### src/rtl/cpu_pkg.sv
// Shared CPU-side definitions used by the fetch/decode path.
// Holds the request mode encodings for jump_target_unit.
package cpu_pkg;

    typedef enum logic [1:0] {
        JT_JUMP   = 2'd0,
        JT_BRANCH = 2'd1,
        JT_JREG   = 2'd2,
        JT_RET    = 2'd3
    } jt_mode_e;

endpackage

### src/rtl/ret_addr_stack.sv
// Circular return-address stack with a top pointer and a count that saturates at RAS_DEPTH.
// A push when full overwrites the oldest entry. A pop together with a push replaces the top in place.
module ret_addr_stack #(
    parameter int ADDR_W    = 32,
    parameter int RAS_DEPTH = 4
) (
    input  logic              clk,
    input  logic              rst,
    input  logic              push,
    input  logic              pop,
    input  logic [ADDR_W-1:0] push_data,
    input  logic              flush,
    output logic [ADDR_W-1:0] top,
    output logic              empty,
    output logic              full
);

    localparam int PTR_W = $clog2(RAS_DEPTH);
    localparam int CNT_W = $clog2(RAS_DEPTH + 1);

    logic [ADDR_W-1:0] mem [RAS_DEPTH];
    logic [PTR_W-1:0]  top_ptr;
    logic [CNT_W-1:0]  count;
    logic              replace_top;
    logic              wr_en;
    logic [PTR_W-1:0]  wr_ptr;

    assign top   = mem[top_ptr];
    assign empty = (count == '0);
    assign full  = (count == CNT_W'(RAS_DEPTH));

    // A pop on an empty stack does nothing, so pop+push then acts as a plain push.
    assign replace_top = push && pop && !empty;

    always_comb begin
        wr_en  = 1'b0;
        wr_ptr = top_ptr + PTR_W'(1);
        if (push && !flush) begin
            wr_en  = 1'b1;
            wr_ptr = replace_top ? top_ptr : top_ptr + PTR_W'(1);
        end
    end

    always_ff @(posedge clk) begin
        if (wr_en) begin
            mem[wr_ptr] <= push_data;
        end
    end

    always_ff @(posedge clk) begin
        if (rst || flush) begin
            top_ptr <= '0;
            count   <= '0;
        end else if (push && !replace_top) begin
            top_ptr <= top_ptr + PTR_W'(1);
            if (!full) begin
                count <= count + CNT_W'(1);
            end
        end else if (pop && !push && !empty) begin
            top_ptr <= top_ptr - PTR_W'(1);
            count   <= count - CNT_W'(1);
        end
    end

endmodule

### src/rtl/jump_target_unit.sv
// Next-PC target generator for jumps, branches, register jumps and predicted returns.
// The target is held in a one-entry output register with a valid/ready handshake.
module jump_target_unit
    import cpu_pkg::*;
#(
    parameter int ADDR_W    = 32,
    parameter int IDX_W     = 26,
    parameter int OFF_W     = 16,
    parameter int SHIFT     = 2,
    parameter int RAS_DEPTH = 4
) (
    input  logic              clk,
    input  logic              rst,
    input  logic              in_valid,
    output logic              in_ready,
    input  logic [1:0]        in_mode,
    input  logic              in_link,
    input  logic [ADDR_W-1:0] in_pc4,
    input  logic [IDX_W-1:0]  in_index,
    input  logic [ADDR_W-1:0] in_reg,
    input  logic              ras_flush,
    output logic              out_valid,
    input  logic              out_ready,
    output logic [ADDR_W-1:0] out_target,
    output logic              out_ras_miss
);

    localparam int HI_W = ADDR_W - IDX_W - SHIFT;

    logic              accept;
    logic [ADDR_W-1:0] idx_ext;
    logic [ADDR_W-1:0] jump_tgt;
    logic [ADDR_W-1:0] br_off;
    logic [ADDR_W-1:0] br_tgt;
    logic [ADDR_W-1:0] ras_top;
    logic              ras_empty;
    logic [ADDR_W-1:0] next_target;
    logic              next_miss;

    // Requests arriving while rst is high are never accepted.
    assign in_ready = !rst && (!out_valid || out_ready);
    assign accept   = in_valid && in_ready;

    assign idx_ext = ADDR_W'(in_index) << SHIFT;

    generate
        if (HI_W > 0) begin : g_jump_hi
            assign jump_tgt = {in_pc4[ADDR_W-1 -: HI_W], idx_ext[ADDR_W-HI_W-1:0]};
        end else begin : g_jump_full
            assign jump_tgt = idx_ext;
        end
    endgenerate

    assign br_off = ADDR_W'($signed(in_index[OFF_W-1:0])) << SHIFT;
    assign br_tgt = in_pc4 + br_off;

    always_comb begin
        next_target = '0;
        next_miss   = 1'b0;
        case (jt_mode_e'(in_mode))
            JT_JUMP:   next_target = jump_tgt;
            JT_BRANCH: next_target = br_tgt;
            JT_JREG:   next_target = in_reg;
            JT_RET: begin
                next_target = ras_empty ? in_reg : ras_top;
                next_miss   = ras_empty;
            end
            default:   next_target = '0;
        endcase
    end

    ret_addr_stack #(
        .ADDR_W    (ADDR_W),
        .RAS_DEPTH (RAS_DEPTH)
    ) u_ras (
        .clk       (clk),
        .rst       (rst),
        .push      (accept && in_link),
        .pop       (accept && (in_mode == JT_RET)),
        .push_data (in_pc4),
        .flush     (ras_flush),
        .top       (ras_top),
        .empty     (ras_empty),
        .full      ()
    );

    always_ff @(posedge clk) begin
        if (rst) begin
            out_valid    <= 1'b0;
            out_target   <= '0;
            out_ras_miss <= 1'b0;
        end else if (accept) begin
            out_valid    <= 1'b1;
            out_target   <= next_target;
            out_ras_miss <= next_miss;
        end else if (out_ready) begin
            out_valid    <= 1'b0;
        end
    end

endmodule

### config.mk
export PLATFORM = asap7
export DESIGN_NAME = jump_target_unit
export DESIGN_NICKNAME = d
export VERILOG_FILES = /design/src/rtl/cpu_pkg.sv /design/src/rtl/ret_addr_stack.sv /design/src/rtl/jump_target_unit.sv
export SDC_FILE = /design/constraint.sdc
export NUM_CORES = 1
export LEC_CHECK = 0
export BUFFER_PORTS_ARGS = -buffer_cell BUFx3_ASAP7_75t_R
export CORE_AREA = 1 1 18.6 18.8
export CORNER = TC
export DETAILED_ROUTE_END_ITERATION = 6
export DIE_AREA = 0 0 19.6 19.8
export GPL_TIMING_DRIVEN = 1
export HOLD_SLACK_MARGIN = 5.0
export PLACE_DENSITY = 0.83
export SETUP_SLACK_MARGIN = 40.0
export SYNTH_ARGS = -nofsm -noshare
export SYNTH_HDL_FRONTEND = slang
export SYNTH_SLANG_ARGS = --single-unit
### constraint.sdc
# times in ps, capacitances in fF
create_clock -name clk -period 370 [get_ports clk]
set_input_delay 74 -clock clk [delete_from_list [all_inputs] [get_ports clk]]
set_output_delay 74 -clock clk [all_outputs]
set_load 1 [all_outputs]
### asap7_excerpts/config.mk
# From asap7/config.mk (excerpt)
# A value set with ?= is a default, which the design's own settings replace.
export DONT_USE_CELLS          = *x1p*_ASAP7* *xp*_ASAP7*
export DONT_USE_CELLS          += SDF* ICG*
export MIN_ROUTING_LAYER       ?= M2
export MIN_CLK_ROUTING_LAYER   ?= M4
export MAX_ROUTING_LAYER       ?= M7
### asap7_excerpts/tech.lef
# From asap7/lef/asap7_tech_1x_201209.lef (excerpt)
LAYER M1
  TYPE ROUTING ;
  DIRECTION VERTICAL ;
  PITCH 0.036 ;
  WIDTH 0.018 ;
END M1
LAYER M2
  TYPE ROUTING ;
  DIRECTION HORIZONTAL ;
  WIDTH 0.018 ;
  PITCH 0.045 0.036 ;
END M2
LAYER M3
  TYPE ROUTING ;
  DIRECTION VERTICAL ;
  PITCH 0.036 ;
  WIDTH 0.018 ;
END M3
LAYER M4
  TYPE ROUTING ;
  DIRECTION HORIZONTAL ;
  PITCH 0.048 ;
  WIDTH 0.024 ;
END M4
LAYER M5
  TYPE ROUTING ;
  DIRECTION VERTICAL ;
  PITCH 0.048 ;
  WIDTH 0.024 ;
END M5
LAYER M6
  TYPE ROUTING ;
  DIRECTION HORIZONTAL ;
  PITCH 0.064 ;
  WIDTH 0.032 ;
END M6
LAYER M7
  TYPE ROUTING ;
  DIRECTION VERTICAL ;
  PITCH 0.064 ;
  WIDTH 0.032 ;
  TYPE ROUTING ;
  DIRECTION VERTICAL ;
END M7
# From asap7/lef/asap7sc7p5t_28_R_1x_220121a.lef (excerpt)
SITE asap7sc7p5t
  CLASS CORE ;
  SIZE 0.054 BY 0.270 ;
END asap7sc7p5t
### asap7_excerpts/setRC.tcl
# From asap7/setRC.tcl (excerpt)
# Resistance in kohm and capacitance in fF, per um of wire. Final timing uses extracted values instead.
set_layer_rc -layer M2 -resistance 4.62311E-02 -capacitance 1.84542E-01
set_layer_rc -layer M3 -resistance 3.63251E-02 -capacitance 1.53955E-01
set_layer_rc -layer M4 -resistance 2.03083E-02 -capacitance 1.89434E-01
set_layer_rc -layer M5 -resistance 1.93005E-02 -capacitance 1.71593E-01
set_layer_rc -layer M6 -resistance 1.18619E-02 -capacitance 1.76146E-01
set_layer_rc -layer M7 -resistance 1.25311E-02 -capacitance 1.47030E-01
set_wire_rc -signal -resistance 3.23151E-02 -capacitance 1.73323E-01
set_wire_rc -clock -resistance 5.13971E-02 -capacitance 1.44549E-01
### asap7_excerpts/cells.lib
/* Excerpt of the cell library that the flow read, with its values unchanged. It holds, for a
   selection of cell families, the type with the most instances after synthesis of the first run. It
   also covers part of the worst setup path after synthesis of the first run. Delay tables are given
   for some arcs of that path, cut to the rows and columns near its slews and loads. Where several
   tables fit an arc's edges, the slowest sets its delay; tables that set no delay on this path are
   left out. Units and nominal conditions, the same in each file, are given once. Everything else is
   left out. */
/* asap7/lib/NLDM/asap7sc7p5t_AO_RVT_TT_nldm_211120.lib.gz */
library (asap7sc7p5t_AO_RVT_TT_nldm_211120) {
  delay_model : table_lookup;
  capacitive_load_unit (1,ff);
  leakage_power_unit : "1pW";
  time_unit : "1ps";
  voltage_unit : "1V";
  nom_temperature : 25;
  nom_voltage : 0.7;
  operating_conditions (PVT_0P7V_25C) {
    process : 1;
    temperature : 25;
    voltage : 0.7;
  }
  lu_table_template (delay_template_7x7_x1) {
    variable_1 : input_net_transition;
    variable_2 : total_output_net_capacitance;
  }
  cell (AO21x1_ASAP7_75t_R) {
    area : 0.08748;
    leakage_power () {
      value : 121.333;
    }
    pin (Y) {
      direction : output;
      function : "(A1 * A2) + (B)";
    }
    pin (A1) {
      direction : input;
      capacitance : 0.556025;
    }
    pin (A2) {
      direction : input;
      capacitance : 0.57002;
    }
    pin (B) {
      direction : input;
      capacitance : 0.570737;
    }
  }
  cell (AO22x1_ASAP7_75t_R) {
    area : 0.13122;
    pin (Y) {
      direction : output;
      function : "(A1 * A2) + (B1 * B2)";
      timing () {
        related_pin : "B1";
        timing_sense : positive_unate;
        timing_type : combinational;
        when : "(!A1 * A2 * B2)";
        cell_rise (delay_template_7x7_x1) {
          index_1 ("5, 10");
          index_2 ("0.72, 1.44, 2.88");
          values ( \
            "20.458, 24.0778, 30.3711", \
            "21.5785, 25.1825, 31.4919" \
          );
        }
      }
    }
    pin (A1) {
      direction : input;
      capacitance : 0.373286;
    }
    pin (A2) {
      direction : input;
      capacitance : 0.408576;
    }
    pin (B1) {
      direction : input;
      capacitance : 0.396932;
    }
    pin (B2) {
      direction : input;
      capacitance : 0.423442;
    }
  }
}
/* asap7/lib/NLDM/asap7sc7p5t_INVBUF_RVT_TT_nldm_220122.lib.gz */
library (asap7sc7p5t_INVBUF_RVT_TT_nldm_211120) {
  lu_table_template (delay_template_7x7_x1) {
    variable_1 : input_net_transition;
    variable_2 : total_output_net_capacitance;
  }
  cell (BUFx2_ASAP7_75t_R) {
    area : 0.0729;
    leakage_power () {
      value : 136.426;
    }
    pin (Y) {
      direction : output;
      function : "A";
    }
    pin (A) {
      direction : input;
      capacitance : 0.534279;
    }
  }
  cell (BUFx3_ASAP7_75t_R) {
    area : 0.08748;
    pin (Y) {
      direction : output;
      function : "A";
      timing () {
        related_pin : "A";
        timing_sense : positive_unate;
        timing_type : combinational;
        cell_fall (delay_template_7x7_x1) {
          index_1 ("5, 10");
          index_2 ("2.88, 5.76");
          values ( \
            "18.8667, 22.6254", \
            "20.5664, 24.3236" \
          );
        }
      }
    }
    pin (A) {
      direction : input;
      capacitance : 0.62959;
    }
  }
  cell (INVx1_ASAP7_75t_R) {
    area : 0.04374;
    leakage_power () {
      value : 51.1588;
    }
    pin (Y) {
      direction : output;
      function : "!A";
    }
    pin (A) {
      direction : input;
      capacitance : 0.619928;
    }
  }
}
/* asap7/lib/NLDM/asap7sc7p5t_OA_RVT_TT_nldm_211120.lib.gz */
library (asap7sc7p5t_OA_RVT_TT_nldm_211120) {
  lu_table_template (delay_template_7x7_x1) {
    variable_1 : input_net_transition;
    variable_2 : total_output_net_capacitance;
  }
  cell (OA211x2_ASAP7_75t_R) {
    area : 0.11664;
    pin (Y) {
      direction : output;
      function : "(A1 * B * C) + (A2 * B * C)";
      timing () {
        related_pin : "A2";
        timing_sense : positive_unate;
        timing_type : combinational;
        cell_fall (delay_template_7x7_x1) {
          index_1 ("5, 10, 20, 40");
          index_2 ("1.44, 2.88");
          values ( \
            "31.5578, 35.5282", \
            "32.887, 36.8456", \
            "35.7935, 39.7477", \
            "42.454, 46.3592" \
          );
        }
      }
    }
    pin (A1) {
      direction : input;
      capacitance : 0.488092;
    }
    pin (A2) {
      direction : input;
      capacitance : 0.516908;
    }
    pin (B) {
      direction : input;
      capacitance : 0.393812;
    }
    pin (C) {
      direction : input;
      capacitance : 0.404454;
    }
  }
}
/* asap7/lib/NLDM/asap7sc7p5t_SEQ_RVT_TT_nldm_220123.lib */
library (asap7sc7p5t_SEQ_RVT_TT_nldm_220123) {
  cell (DFFHQNx1_ASAP7_75t_R) {
    area : 0.2916;
    leakage_power () {
      value : 229.737;
    }
    pin (QN) {
      direction : output;
      function : "IQN";
    }
    pin (CLK) {
      direction : input;
      capacitance : 0.474736;
    }
    pin (D) {
      direction : input;
      capacitance : 0.558822;
    }
    ff (IQN,IQNN) {
      clocked_on : "CLK";
      next_state : "!D";
    }
  }
}
/* asap7/lib/NLDM/asap7sc7p5t_SIMPLE_RVT_TT_nldm_211120.lib.gz */
library (asap7sc7p5t_SIMPLE_RVT_TT_nldm_211120) {
  lu_table_template (delay_template_7x7_x1) {
    variable_1 : input_net_transition;
    variable_2 : total_output_net_capacitance;
  }
  cell (NOR2x1_ASAP7_75t_R) {
    area : 0.08748;
    leakage_power () {
      value : 82.0628;
    }
    pin (Y) {
      direction : output;
      function : "(!A * !B)";
    }
    pin (A) {
      direction : input;
      capacitance : 1.00136;
    }
    pin (B) {
      direction : input;
      capacitance : 1.01718;
    }
  }
  cell (XNOR2x2_ASAP7_75t_R) {
    area : 0.16038;
    pin (Y) {
      direction : output;
      function : "(A * B) + (!A * !B)";
      timing () {
        related_pin : "A";
        timing_sense : negative_unate;
        timing_type : combinational;
        when : "!B";
        cell_rise (delay_template_7x7_x1) {
          index_1 ("20, 40, 80");
          index_2 ("1.44, 2.88, 5.76");
          values ( \
            "32.8098, 36.1155, 42.1273", \
            "36.9053, 40.2208, 46.2383", \
            "42.6232, 45.9272, 51.9456" \
          );
        }
      }
    }
    pin (A) {
      direction : input;
      capacitance : 0.972655;
    }
    pin (B) {
      direction : input;
      capacitance : 0.940348;
    }
  }
}
; ---- Word-level counts from Yosys, hierarchy flattened
; Memory sizes are Yosys's and may differ from the RTL's. A register that Yosys moved wholly into a read port is not among the register bits.
; Cells that the tools add are included.
[word_totals]
regBits = 39
ramBits = 128
in_bits = 98
output_inout_bits = 35
word_cells = 56
mem_count = 1
[mem_list]
columns = name, depth, width, rd, rd_ports_with_merged_regs, wr, line
row1 = u_ras.mem, 4, 32, 1, 1, 1, ret_addr_stack.sv:21  ; logic [ADDR_W-1:0] mem [RAS_DEPTH];
[op_classes]
addsub = 5
eq_ne = 5
mux = 17
n_reduce_logical = 23
[op_table]
columns = op, count
row1 = $pmux W32 S4, 1
row2 = $add A32 B32 Y32, 1
row3 = $mux W32, 1
row4 = $mux W2, 6
row5 = $logic_and A1 B1 Y1, 10
row6 = $mux W3, 3
row7 = $logic_not A1 Y1, 6
row8 = $mux W1, 6
row9 = $eq A2 B2 Y1 const B, 2
row10 = $reduce_bool A2 Y1, 2
row11 = $add A3 B1 Y3 const B, 1
row12 = $eq A3 B3 Y1 const B, 1
row13 = $logic_not A3 Y1, 1
row14 = $sub A3 B1 Y3 const B, 1
row15 = $add A2 B1 Y2 const B, 1
row16 = $eq A2 B1 Y1 const B, 1
row17 = $logic_not A2 Y1, 1
row18 = $logic_or A1 B1 Y1, 2
row19 = $ne A2 B2 Y1 const B, 1
row20 = $reduce_and A2 Y1, 1
row21 = $sub A2 B1 Y2 const B, 1

; ---- Logic depth before layout (Yosys ltp)
; Gate-level depths: netlist of the first run.
[depth]
ltp_word = 12
mapped_depth = 11
mapped_depth_nobuf = 10

; ---- By module
; Synthesis of the first run repeated with hierarchy kept, for this count alone.
[hier_totals]
cells_unflattened = 1629
area_unflattened_um2 = 202.531
[by_module_without_submodules]
columns = mod, instances, cells_each, area_per_inst_um2, seq_area_each_um2
row1 = ret_addr_stack, 1, 986, 130.097, 39.366
row2 = jump_target_unit, 1, 643, 72.433, 9.914

; ---- Worst setup path after synthesis of the first run
; Ideal clock, no wire load.
[synth_path]
kind = input port to flip-flop
startpoint = input port in_pc4[2]
endpoint = register out_target[22]
setup_ps = 20.2
arrival_time_ps = 368.8
required_time_ps = 349.8
slack_ps = -19.0
cell_stages = 11
n_path_buf = 1
path_cell_list = BUFx3 -> AND2x2 -> FAx1 -> INVx1 -> MAJx2 -> OA211x2 -> OR3x1 -> AO21x1 -> AO21x1 -> XNOR2x2 -> AO22x1
[synth_via]
elab_chain_len = 2
[synth_rtl]
columns = item, line
row1 = start: declaration, jump_target_unit.sv:18  ; input logic [ADDR_W-1:0] in_pc4,
row2 = $add A32 B32 Y32, jump_target_unit.sv:55  ; assign br_tgt = in_pc4 + br_off;
row3 = $pmux W32 S4, jump_target_unit.sv:60  ; case (jt_mode_e'(in_mode))
row4 = end signal: assignment, jump_target_unit.sv:94  ; out_target <= next_target;
row5 = end: declaration, jump_target_unit.sv:24  ; output logic [ADDR_W-1:0] out_target,
; Every way passes these cells.
; A chain may end at the register's enable or synchronous reset.

; ---- Worst setup path in the final report of the first run
[layout_path]
startpoint = register u_ras.count[0]
endpoint = memory u_ras.mem[0][10]
[layout_via]
elab_chain_len = 5
[layout_rtl]
columns = item, line
row1 = start: declaration, ret_addr_stack.sv:23  ; logic [CNT_W-1:0] count;
row2 = start signal: assignment, ret_addr_stack.sv:57  ; count <= count + CNT_W'(1);
row3 = start signal: assignment, ret_addr_stack.sv:61  ; count <= count - CNT_W'(1);
row4 = $logic_not A3 Y1, ret_addr_stack.sv:29  ; assign empty = (count == '0);
row5 = $logic_not A1 Y1, ret_addr_stack.sv:33  ; assign replace_top = push && pop && !empty;
row6 = $logic_and A1 B1 Y1, ret_addr_stack.sv:33
row7 = $mux W2, ret_addr_stack.sv:40  ; wr_ptr = replace_top ? top_ptr : top_ptr + PTR_W'(1);
row8 = $mux W2, ret_addr_stack.sv:38  ; if (push && !flush) begin
row9 = end: declaration, ret_addr_stack.sv:21
; Every way passes these cells.

; ---- Cells and area after synthesis of the first run, for the excerpt's cell types
[synth_cells_by_type]
columns = lib_cell, count, area_um2
row1 = AO21x1, 244, 21.345
row2 = NOR2x1, 175, 15.309
row3 = DFFHQNx1, 169, 49.280
row4 = INVx1, 126, 5.511
row5 = BUFx2, 103, 7.509
row6 = OA211x2, 54, 6.299
row7 = XNOR2x2, 28, 4.491
row8 = AO22x1, 10, 1.312
row9 = BUFx3, 4, 0.350
row10 = types not in the excerpt (29), 373, 41.436
row11 = total, 1286, 152.842

; ---- Worst setup path after synthesis of the first run, arc by arc
; Ideal clock, no wire load.
[synth_launch]
kind = input port to flip-flop
port_arrival_ps = 74.0
[synth_arcs]
columns = lib_cell, pins, edges, input_slew_ps, fanout, load_fF, cell_delay_ps, t_out_ps
row1 = BUFx3, A -> Y, fall -> fall, 0.0, 8, 4.82, 19.7, 93.7
row2 = AND2x2, B -> Y, fall -> fall, 15.5, 1, 1.49, 22.8, 116.5
row3 = FAx1, CI -> CON, fall -> rise, 10.2, 2, 1.59, 27.1, 143.7
row4 = INVx1, A -> Y, rise -> fall, 47.7, 1, 0.96, 15.7, 159.3
row5 = MAJx2, C -> Y, fall -> fall, 17.3, 2, 1.10, 30.0, 189.3
row6 = OA211x2, A2 -> Y, fall -> fall, 11.1, 2, 1.14, 32.4, 221.7
row7 = OR3x1, C -> Y, fall -> fall, 14.6, 3, 1.88, 35.4, 257.2
row8 = AO21x1, A1 -> Y, fall -> fall, 19.7, 3, 2.37, 30.7, 287.9
row9 = AO21x1, A2 -> Y, fall -> fall, 20.4, 3, 2.40, 30.0, 317.9
row10 = XNOR2x2, A -> Y, fall -> rise, 20.6, 1, 0.40, 30.5, 348.4
row11 = AO22x1, B1 -> Y, rise -> rise, 8.3, 1, 0.56, 20.4, 368.8
[synth_path_end]
arrival_time_ps = 368.8
required_time_ps = 349.8
slack_ps = -19.0

==> results.md, run 1 <==
- Row cnt: 65
- Crit end category: register
- Area added between synthesis and finish: 14.3%
- Fraction of layout cells with a size suffix above 1: 0.338
- Reg clk slew, reported paths: approximately 18 ps
- Die outline width: approximately 20 um
- Min Hold Slack: ~12 ps
- Synth Area per Inst: around 0.12 um^2
- Reg-to-Reg End: u_ras.mem[0][10]
- VDD IR max: approximately 0.004 V
- Synthesized flop and latch total: between 150 and 200
- Htree depth: 4
- Crit-path max FO: 24
- Power per cell area: a little over 9000 mW/mm^2
- Worst-Margin Slew: roughly 100 ps
- Critical path type: reg2reg
- WHS Path Cells: 2
- Port Buffers: ~130
- Initial core utilization: 0.496
- DP HPWL: around 2600 um
- Hold Crit Class: in2reg
- Hold Fails Final Rpt: 0
- Worst Path Required: roughly 450 ps
- Fmax: around 3 GHz
- CTS tree: built
- Fraction of registers with async set/reset: 0
- Crit start category: register
- Total wire length: roughly 3500 um
- Hold Path Origin: in_pc4[1]
- Most common cell after layout, fill and taps aside: AO21x1
- Vias per cell: about 7.7
- GRT Total Usage: 0.109
- Worst slew margin: 0.678
- Outcome: finished, final reports clean
- Synth cell types: 38
- Crit path from: u_ras.count[0]
- Max cap viols: 0
- Hold buffers post-CTS: 0
- GPL Wtd Cong: approximately 0.62
- Final Critical Period: 325 ps
- Initial DRC Count: ~340
- CTS root buf: BUFx4
- Die ar.: between 300 and 400 um^2
- Core footprint: about 300 um^2
- # nets final: ~1.5k
- Clock latency on the worst-skew pair: between 80 and 90 ps
- Leakage: about 0.16 uW
- Total power: between 1500 and 2000 uW
- Post-Synthesis Cell Area: roughly 150 um^2
- Syn Nets: 1386
- R2R depth: 9
- RSZ-0062 raised after global routing: yes
- Setup Skew: 5.91 ps
- Clock Sinks: ~170
- Drt pass-1 iters: 5
- Critical R2R Launch: u_ras.count[0]
- First-pass GRT wire length: 5400 um
- CTS buffer count: 17
- Clk buf depth: 2
- Register area share after synthesis: 0.322
- Drc violations: 0
- Largest net degree at the start of global routing: 51
- M3 WL post-DR: roughly 1700 um
- Yosys warning count: 1
- Die Ht: a little under 20 um
- Via count: approximately 12k
- Reg2Reg Setup Slack: approximately 45 ps
- Commonest non-fill, non-tap cells in the layout: AO21x1 (244), BUFx3 (193), NOR2x1 (175)
- M4 wire len: around 420 um
- Syn Inst Count: between 1k and 1.5k
- Max Transition Viols Final: 0
- Antenna Nets Post-Route: 0
- Gr ovfl total: 0
- Ports: between 100 and 150
- Worst hold endpoint: u_ras.mem[1][1]
- Tcrit/Tclk final: 0.879
- Crit path DAT: 405 ps
- M2 Routed Length: approximately 1300 um
- Final setup fails: 0
- WL/cell: about 2.3 um
- Top FF cell, synth: DFFHQNx1
- Diodes inserted: 0
- Vias in the first global route: 10.7k
- Post-layout util: 0.567
metal layers:
| layer | share of wire | track usage | up-vias |
|---|---|---|---|
| M5 | 0.047 | 0.0378 | 4 |
| M3 | 0.47 | 0.216 | 814 |
| M2 | 0.36 | 0.248 | 6307 |
| M7 | 0 | 0 | - |
| M4 | 0.12 | 0.0290 | 118 |
| M1 | - | - | 4605 |
| M6 | 0 | 0 | 0 |
synth_stat cells, types with 9 or more instances:
cell        n  area share
NOR2x1    175        0.10
OR3x1      22       0.013
BUFx2     103       0.049
DFFHQNx1  169        0.32
AND3x1     36       0.021
NAND2x1    59       0.034
INVx1     126       0.036
OA211x2    54       0.041
MAJx2      14       0.012
XNOR2x2    28       0.029
AO21x1    244        0.14
AND2x2     44       0.025
AO22x1     10      0.0086
AO221x1    42       0.040
AND4x1      9      0.0060
XOR2x2     30       0.031
OR4x1      14      0.0093
OA21x2     52       0.035
flip-flops by register name (all words and copies together) (netlist names), named ones only:
name,flops
out_ras_miss,1
out_valid,1
u_ras.mem,128
u_ras.count,3
out_target,32
u_ras.top_ptr,2
worst max path at each step:
stage                       end  slack [ps]  depth (start not counted)
3_5_place_dp     out_target[22]         -19                         11
3_3_place_gp     out_target[22]         -17                         11
2_1_floorplan    out_target[22]          -3                         11
6_report       u_ras.mem[0][10]          45                          9
4_1_cts          u_ras.count[2]          49                          8
5_1_grt        u_ras.mem[0][10]          37                          9
logic make-up after synthesis:
| family | count (synthesis) | synth area share |
|---|---|---|
| xor+xnor | 58 | 0.0609 |
| fa+ha+maj | 16 | 0.0147 |
| buf+inv | 235 | 0.0888 |
| flops | 169 | 0.322 |
| simple gates | 379 | 0.223 |
| compound gates | 429 | 0.290 |
metrics by stage:
stage                     std cells  setup WS, ps  area, um^2  TNS (ps)
after floorplan                1286         -3.02         154     -3.02
after global placement         1509         -16.9         167     -48.6
after detailed placement       1509         -19.1         167     -70.5
after CTS                      1541          49.1         174         0
after global routing           1545          37.0         175         0
final                          1545          44.8         175         0
power breakdown:
part	total (uW)	switching [uW]	leakage [uW]	internal, uW
combinational	378	160	0.114	218
clock	542	220	0.00918	322
sequential	681	43.7	0.0374	638
worst max-delay path: stages (launching register included):
cell	delay, ps
DFFHQNx1	60
AND3x4	38
NOR3x2	24
BUFx3	24
AND3x1	25
AO21x1	16
AND2x2	38
BUFx6f	37
NOR2x1	17
AO21x1	24
what timing repair did:
item / in CTS / in global routing
setup buffers: 0 / 4
setup endpoints to repair: 25 / 26
hold endpoints to repair: 0 / 0
gates resized for setup: 2 / 3
pin swaps: 0 / 0
layout make-up:
cell class | count | area (um^2)
clock inverter | 7 | 1.12
sequential | 169 | 49.3
timing repair buffer | 205 | 19.0
multi-input combinational | 882 | 90.3
fill | 1485 | 133
tap | 130 | 3.79
clock buffer | 25 | 5.48
inverter | 127 | 5.61
Note: power is estimated with default switching activity, not from simulation.
==> run 2, diff against run 1 <==
ABC_AREA = 1   (was default)
CORE_AREA = 1 1 20.7 20.9   (was 1 1 18.6 18.8)
DIE_AREA = 0 0 21.7 21.9   (was 0 0 19.6 19.8)
PLACE_DENSITY = 0.81   (was 0.83)
==> run 2 against run 1 <==
Non-clock buffer count up 20. Die area up 22%. Critical path depth increased by 2. Design area rose by 26%.
==> results.md, run 2 <==
- Register area: 49.3 um^2 (about the same)
- WL/cell: 2.49 um (was 2.27 um)
- Htree depth: 4 (unchanged)
- Fmax: 2.96 GHz (was 3.07 GHz)
- Vias in the first global route: 13.1k (was 10.7k)
- Synth area leaders: DFFHQNx1 (26%), NOR3x1 (9.3%), AO21x1 (8.8%) (was DFFHQNx1 (32%), AO21x1 (14%), NOR2x1 (10%))
- CTS root buf: BUFx4 (unchanged)
- Total wire length: 4590 um (was 3510 um)
- Max reg flops: 128 (unchanged)
- # nets final: 1786 (was 1502)
- Area added between synthesis and finish: 15.8% (was 14.3%)
- Worst-Margin Slew: 132 ps (was 103 ps)
- Via count: 14.1k (was 11.8k)
- GPL Wtd Cong: 0.619 (was 0.620)
- GRT Total Usage: 0.114 (was 0.109)
- CTS buffer count: 17 (unchanged)
- Final Cell Area: 220 um^2 (was 175 um^2)
- CTS tree: built (unchanged)
- Yosys warning count: 1 (unchanged)
- Largest net degree at the start of global routing: 66 (was 51)
- Top-count cell post-synth: AO21x1 (unchanged)
- Max cap viols: 0 (unchanged)
- Syn Nets: 1675 (was 1386)
- RSZ-0062 raised after global routing: yes (unchanged)
- R2R depth: 11 (was 9)
- Worst Path Required: 445 ps (was 450 ps)
- Reg clk slew, reported paths: 17 ps (was 18 ps)
- Drt pass-1 iters: 4 (was 5)
- Critical path type: reg2reg (unchanged)
- Hold Crit Class: in2reg (unchanged)
- Synth cell types: 37 (was 38)
- Row cnt: 73 (was 65)
- Biggest register: u_ras.mem (unchanged)
- Syn Inst Count: 1575 (was 1286)
- VDD IR max: 0.00342 V (was 0.00407 V)
- Register area share after synthesis: 0.259 (was 0.322)
- Synth Area per Inst: 0.121 um^2 (was 0.119 um^2)
- Top flop regs: u_ras.mem (128), out_target (32), u_ras.count (3) (unchanged)
- Most common cell after layout, fill and taps aside: AO21x1 (unchanged)
- Hold Fails Final Rpt: 0 (unchanged)
- Die ar.: 475 um^2 (was 388 um^2)
- Antenna Nets Post-Route: 0 (unchanged)
- Reg2Reg Setup Slack: 33 ps (was 45 ps)
- Power per cell area: 7110 mW/mm^2 (was 9170 mW/mm^2)
- Synthesized flop and latch total: 169 (unchanged)
- Setup Skew: 5.76 ps (was 5.91 ps)
- WHS Path Cells: 3 (was 2)
- Ports: 133 (unchanged)
- Core footprint: 387 um^2 (was 308 um^2)
- Crit path DAT: 412 ps (was 405 ps)
- Crit-path max FO: 16 (was 24)
- Critical path cell sequence: NOR2x2, NOR2x1, AND2x4, AND3x4, NAND2x2, XOR2x2, NAND2x2, BUFx4f, BUFx12f, OA21x2, NOR2x2 (was AND3x4, NOR3x2, BUFx3, AND3x1, AO21x1, AND2x2, BUFx6f, NOR2x1, AO21x1)
- Clock latency on the worst-skew pair: 89 ps (was 87 ps)
- Final Critical Period: 337 ps (was 325 ps)
- Post-layout util: 0.569 (was 0.567)
- First-pass GRT wire length: 6890 um (was 5400 um)
- Drc violations: 0 (unchanged)
- DP HPWL: 3320 um (was 2620 um)
- Top FF cell, synth: DFFHQNx1 (unchanged)
- Initial core utilization: 0.491 (was 0.496)
- Hold Path Origin: in_reg[4] (was in_pc4[1])
- M3 WL post-DR: 2330 um (was 1660 um)
- Fraction of layout cells with a size suffix above 1: 0.357 (was 0.338)
- Diodes inserted: 0 (unchanged)
- CP peak stage delay: 63 ps (was 60 ps)
- Die Ht: 21.9 um (was 19.8 um)
- Critical R2R Launch: out_valid (was u_ras.count[0])
- Min Hold Slack: 13.7 ps (was 11.7 ps)
- Tcrit/Tclk final: 0.912 (was 0.879)
- Fraction of registers with async set/reset: 0 (unchanged)
- Worst hold endpoint: out_target[4] (was u_ras.mem[1][1])
- Commonest cells in the netlist: AO21x1 (192), DFFHQNx1 (169), INVx1 (164) (was AO21x1 (244), NOR2x1 (175), DFFHQNx1 (169))
- Clock Sinks: 169 (unchanged)
- Post-Synthesis Cell Area: 190 um^2 (was 153 um^2)
- Final setup fails: 0 (unchanged)
- Leakage: 0.212 uW (was 0.160 uW)
- Port Buffers: 132 (unchanged)
- M2 Routed Length: 1550 um (was 1260 um)
- Initial DRC Count: 196 (was 339)
- Synth top area share: 0.259 (was 0.322)
- Crit end category: register (unchanged)
- Cell Area, Placed: 201 um^2 (was 167 um^2)
- Cell taking the most area after synthesis: DFFHQNx1 (unchanged)
- Outcome: finished, final reports clean (unchanged)
- Commonest non-fill, non-tap cells in the layout: AO21x1 (192), DFFHQNx1 (168), BUFx3 (163) (was AO21x1 (244), BUFx3 (193), NOR2x1 (175))
- Uppermost layer routed: M5
- M4 wire len: 548 um (was 424 um)
- Die outline width: 21.7 um (was 19.6 um)
- Worst slew margin: 0.587 (was 0.678)
- Crit-path slowest cell: DFFHQNx1 (unchanged)
- Reg-to-Reg End: u_ras.mem[1][6] (was u_ras.mem[0][10])
- Max Transition Viols Final: 0 (unchanged)
- Crit start category: register (unchanged)
- Clk buf depth: 2 (unchanged)
- Gr ovfl total: 0 (unchanged)
- Fill cells: 1768 (was 1485)
- Multi-input gate area: 127 um^2 (was 90.3 um^2)
- Vias per cell: 7.67 (about the same)
-- run 2: cell types whose count changed in the layout (fill, tap and decap cells not counted), sizes merged, moves of 19 or more --
cell / before / now
OA21: 52 / 162
NOR3: 5 / 110
AOI21: 5 / 108
OAI21: 4 / 79
AO21: 244 / 192
NAND2: 59 / 111
AO221: 42 / 1
INV: 132 / 171
OA211: 54 / 16
AND2: 44 / 8
AND3: 36 / 10
BUF: 230 / 250
NOR2: 175 / 194
-- run 2: layer usage --
| layer | global-route usage | up-vias |
|---|---|---|
| M3 | 0.235 | 902 |
| M6 | 0 | 0 |
| M7 | 0 | - |
| M1 | - | 5414 |
| M4 | 0.0325 | 140 |
| M2 | 0.255 | 7692 |
| M5 | 0.0299 | 0 |
-- run 2: where the power goes --
group | switching [uW] | internal [uW]
logic | 239 | 195
clock network | 222 | 279
registers | 24.4 | 609
-- run 2: how the worst max path moves through the flow --
stage | slack [ps] | start | cells past startpoint | end
floorplan | 26 | out_ready | 11 | u_ras.mem[1][27]
global placement | 2 | out_ready | 11 | u_ras.mem[2][2]
detailed placement | -3 | in_index[15] | 10 | out_target[29]
CTS | 33 | u_ras.count[1] | 12 | u_ras.mem[1][12]
global route | 25 | out_valid | 11 | u_ras.mem[1][6]
finish | 33 | out_valid | 11 | u_ras.mem[1][6]
-- run 2: worst max-delay path: cells and delay by family, from the launching register on --
family / cells / cell delay, ps
AND/OR/NAND/NOR: 7 / 125
flip-flops: 1 / 63
buffers and inverters: 2 / 50
XOR/XNOR: 1 / 40
AO/OA/AOI/OAI: 1 / 32
-- run 2: kinds of logic (layout without fill, tap and decap cells) --
| kind of cell | Yosys count | after routing | share of synthesized area |
|---|---|---|---|
| xor+xnor | 59 | 59 | 0.0497 |
| simple gates | 474 | 474 | 0.280 |
| flops | 169 | 169 | 0.259 |
| fa+ha+maj | 3 | 3 | 0.00283 |
| buf+inv | 300 | 423 | 0.0976 |
| compound gates | 570 | 570 | 0.311 |
-- run 2: timing repair --
action / in CTS / in global routing
setup buffers: 14 / 4
pin swaps: 24 / 29
resized for setup: 81 / 50
endpoints found under the hold margin: 0 / 3
hold buffers: 0 / 3
setup endpoints to repair: 128 / 139
gates cloned: 12 / 7
-- run 2: cell type report --
| class | instances | share of cell area |
|---|---|---|
| clock buffers | 25 | 0.0220 |
| inverters | 166 | 0.0339 |
| well taps | 146 | 0.0193 |
| clock inverters | 6 | 0.00450 |
| flip-flops and latches | 169 | 0.224 |
| repair inverters | 1 | 0.000463 |
| multi-input cells | 1106 | 0.577 |
| repair buffers | 225 | 0.119 |
-- run 2: through the flow --
stage	total power [uW]	worst slack, ps	std cells	setup TNS [ps]
after detailed placement	1060	-2.77	1773	-10.9
after global routing	1600	25.3	1844	0
after global placement	1060	1.68	1773	0
final	1570	32.6	1844	0
after floorplan	984	26.3	1575	0
after CTS	1560	32.7	1830	0
==> run 3, diff against run 2 <==
CELL_PAD_IN_SITES_DETAIL_PLACEMENT = 0   (was default)
CELL_PAD_IN_SITES_GLOBAL_PLACEMENT = 1   (was default)
CORE_AREA = 1 1 22.2 22.4   (was 1 1 20.7 20.9)
DIE_AREA = 0 0 23.2 23.4   (was 0 0 21.7 21.9)
PLACE_DENSITY = 0.87   (was 0.81)
==> run 3 against run 2 <==
Sequential power barely moved. Non-clock buffer count rose by 6. Fmax fell by 2.6%. Register-to-register slack got worse by 9 ps. Hold slack got worse by 1.2 ps. Design area rose by 0.54%. Flip-flop and latch count did not move. Clock power rose by 5.8%. Via count rose by 1.3%. Setup slack got worse by 9.1 ps. Clock skew rose by 1.0 ps.
==> results.md, run 3 (synthesis gave the netlist of run 2 again) <==
- Critical path type: reg2reg (unchanged)
- Diodes inserted: 0 (unchanged)
- Commonest non-fill, non-tap cells in the layout: AO21x1 (192), DFFHQNx1 (168), BUFx3 (166) (was AO21x1 (192), DFFHQNx1 (168), BUFx3 (163))
- First-pass GRT wire length: 7120 um (was 6890 um)
- Max Transition Viols Final: 0 (unchanged)
- Fmax: 2.89 GHz (was 2.96 GHz)
- Core footprint: 446 um^2 (was 387 um^2)
- CTS buffer count: 17 (unchanged)
- Hold Crit Class: in2reg (unchanged)
- Cell Area, Placed: 202 um^2 (was 201 um^2)
- Fraction of layout cells with a size suffix above 1: 0.352 (was 0.357)
- Largest net degree at the start of global routing: 64 (was 66)
- Critical R2R Launch: out_valid (unchanged)
- Final Cell Area: 221 um^2 (was 220 um^2)
- Crit start category: register (unchanged)
- Hold Fails Final Rpt: 0 (unchanged)
- Worst-Margin Slew: 142 ps (was 132 ps)
- Tcrit/Tclk final: 0.937 (was 0.912)
- Worst Path Required: 443 ps (was 445 ps)
- Row cnt: 78 (was 73)
- Leakage: 0.215 uW (was 0.212 uW)
- Crit path DAT: 420 ps (was 412 ps)
- Total wire length: 4790 um (was 4590 um)
- Initial DRC Count: 241 (was 196)
- Area added between synthesis and finish: 16.4% (was 15.8%)
- Logic pwr share: 0.273 (was 0.277)
- RSZ-0062 raised after global routing: yes (unchanged)
- Max cap viols: 0 (unchanged)
- Seq pwr share: 0.396 (was 0.404)
- Crit-path max FO: 40 (was 16)
- DP HPWL: 3510 um (was 3320 um)
- Die outline width: 23.2 um (was 21.7 um)
- Worst hold endpoint: out_target[4] (unchanged)
- Antenna Nets Post-Route: 0 (unchanged)
- Biggest register: u_ras.mem (unchanged)
- Htree depth: 4 (unchanged)
- Clock network power share: 0.331 (was 0.319)
- Drt pass-1 iters: 4 (unchanged)
- VDD IR max: 0.00348 V (was 0.00342 V)
- Power per cell area: 7210 mW/mm^2 (was 7110 mW/mm^2)
- Top flop regs: u_ras.mem (128), out_target (32), u_ras.count (3) (unchanged)
- Most common cell after layout, fill and taps aside: AO21x1 (unchanged)
- Vias per cell: 7.70 (was 7.67)
- Clock latency on the worst-skew pair: 89 ps (about the same)
- Reg clk slew, reported paths: 19 ps (was 17 ps)
- Clk buf depth: 2 (unchanged)
- CTS tree: built (unchanged)
- Via count: 14.3k (was 14.1k)
- Vias in the first global route: 13.0k (was 13.1k)
- WL/cell: 2.58 um (was 2.49 um)
- Final setup fails: 0 (unchanged)
- Initial core utilization: 0.427 (was 0.491)
- Clock Sinks: 169 (unchanged)
- Gr ovfl total: 0 (unchanged)
- Max reg flops: 128 (unchanged)
- Port Buffers: 132 (unchanged)
- Die ar.: 543 um^2 (was 475 um^2)
- Min Hold Slack: 12.5 ps (was 13.7 ps)
- Final Critical Period: 347 ps (was 337 ps)
- CTS root buf: BUFx4 (unchanged)
- Switching share of power: 0.316 (was 0.310)
- Setup Skew: 6.79 ps (was 5.76 ps)
- Drc violations: 0 (unchanged)
- Net Switching: 505 uW (was 485 uW)
- R2R depth: 10 (was 11)
- # nets final: 1792 (was 1786)
- Reg-to-Reg End: u_ras.mem[2][11] (was u_ras.mem[1][6])
- Reg2Reg Setup Slack: 23 ps (was 33 ps)
- Outcome: finished, final reports clean (unchanged)
- Int Pwr: 1090 uW (was 1080 uW)
- Total negative slack: 0 ps (unchanged)
- GRT Total Usage: 0.104 (was 0.114)
- Die Ht: 23.4 um (was 21.9 um)
- Crit end category: register (unchanged)
- Ports: 133 (unchanged)
- Worst slew margin: 0.555 (was 0.587)
- Hold Path Origin: in_reg[4] (unchanged)
- GPL Wtd Cong: 0.594 (was 0.619)
- WHS Path Cells: 3 (unchanged)
## run 3: cell count changes in the layout (fill, tap and decap cells not counted), sizes merged
cell	previous run	this run
NOR2	194	195
INV	171	173
CKINVDC	2	3
BUF	250	253
## run 3: area by class of cell
class	count	area, um^2
repair buffers	231	27.6
fillers	2094	224
flip-flops and latches	169	49.3
clock buffers	22	4.77
multi-input cells	1107	126
well taps	156	4.55
clock inverters	10	1.74
inverters	166	7.38
## run 3: routing by layer
metal	vias up	part of all wire	global-route usage	wire length, um
M4	122	0.10	0.0232	494
M6	0	0	0	0
M1	5436	-	-	-
M5	0	0.034	0.0279	165
M2	7925	0.37	0.245	1780
M3	852	0.49	0.210	2350
M7	-	0	0	0
## run 3: metrics by stage
step	power (uW)	setup WS, ps	cells	util
floorplan	984	26.3	1575	-
global placement	1060	7.84	1786	0.453
detailed placement	1060	5.46	1786	0.453
CTS	1590	36.6	1852	0.487
global route	1630	17.1	1861	0.497
finish	1600	23.4	1861	0.497
## run 3: power by group through the flow
stage / registers [uW] / logic [uW] / clock network [uW]
finish: 632 / 435 / 529
CTS: 632 / 427 / 531
detailed placement: 651 / 413 / 0
global route: 634 / 453 / 548
floorplan: 647 / 337 / 0
global placement: 650 / 409 / 0
## run 3: how the worst max path moves through the flow
stage	cells past startpoint	end	start
floorplan	11	u_ras.mem[1][27]	out_ready
global placement	12	out_target[26]	in_pc4[2]
detailed placement	12	out_target[26]	in_pc4[2]
CTS	12	u_ras.mem[2][6]	u_ras.count[1]
global route	10	u_ras.mem[2][12]	out_valid
finish	10	u_ras.mem[2][11]	out_valid
## run 3: worst max-delay path: stages, from the launching register on
cell and delay [ps]:
DFFHQNx1 64, NOR2x2 16, NOR2x1 17, AND2x4 24
AND3x4 29, NAND2x2 14, XOR2x2 39, NAND2x2 16
BUFx10 37, OA21x2 42, NOR2x1 10
## run 3: repair_timing
item                                   CTS  global route
cloned                                  11             6
endpoints found under the hold margin    3             0
gates resized for setup                 79            44
pin swaps                               25             3
setup endpoints to repair              127           127
setup buffers                           20             3
hold buffers                             3             0
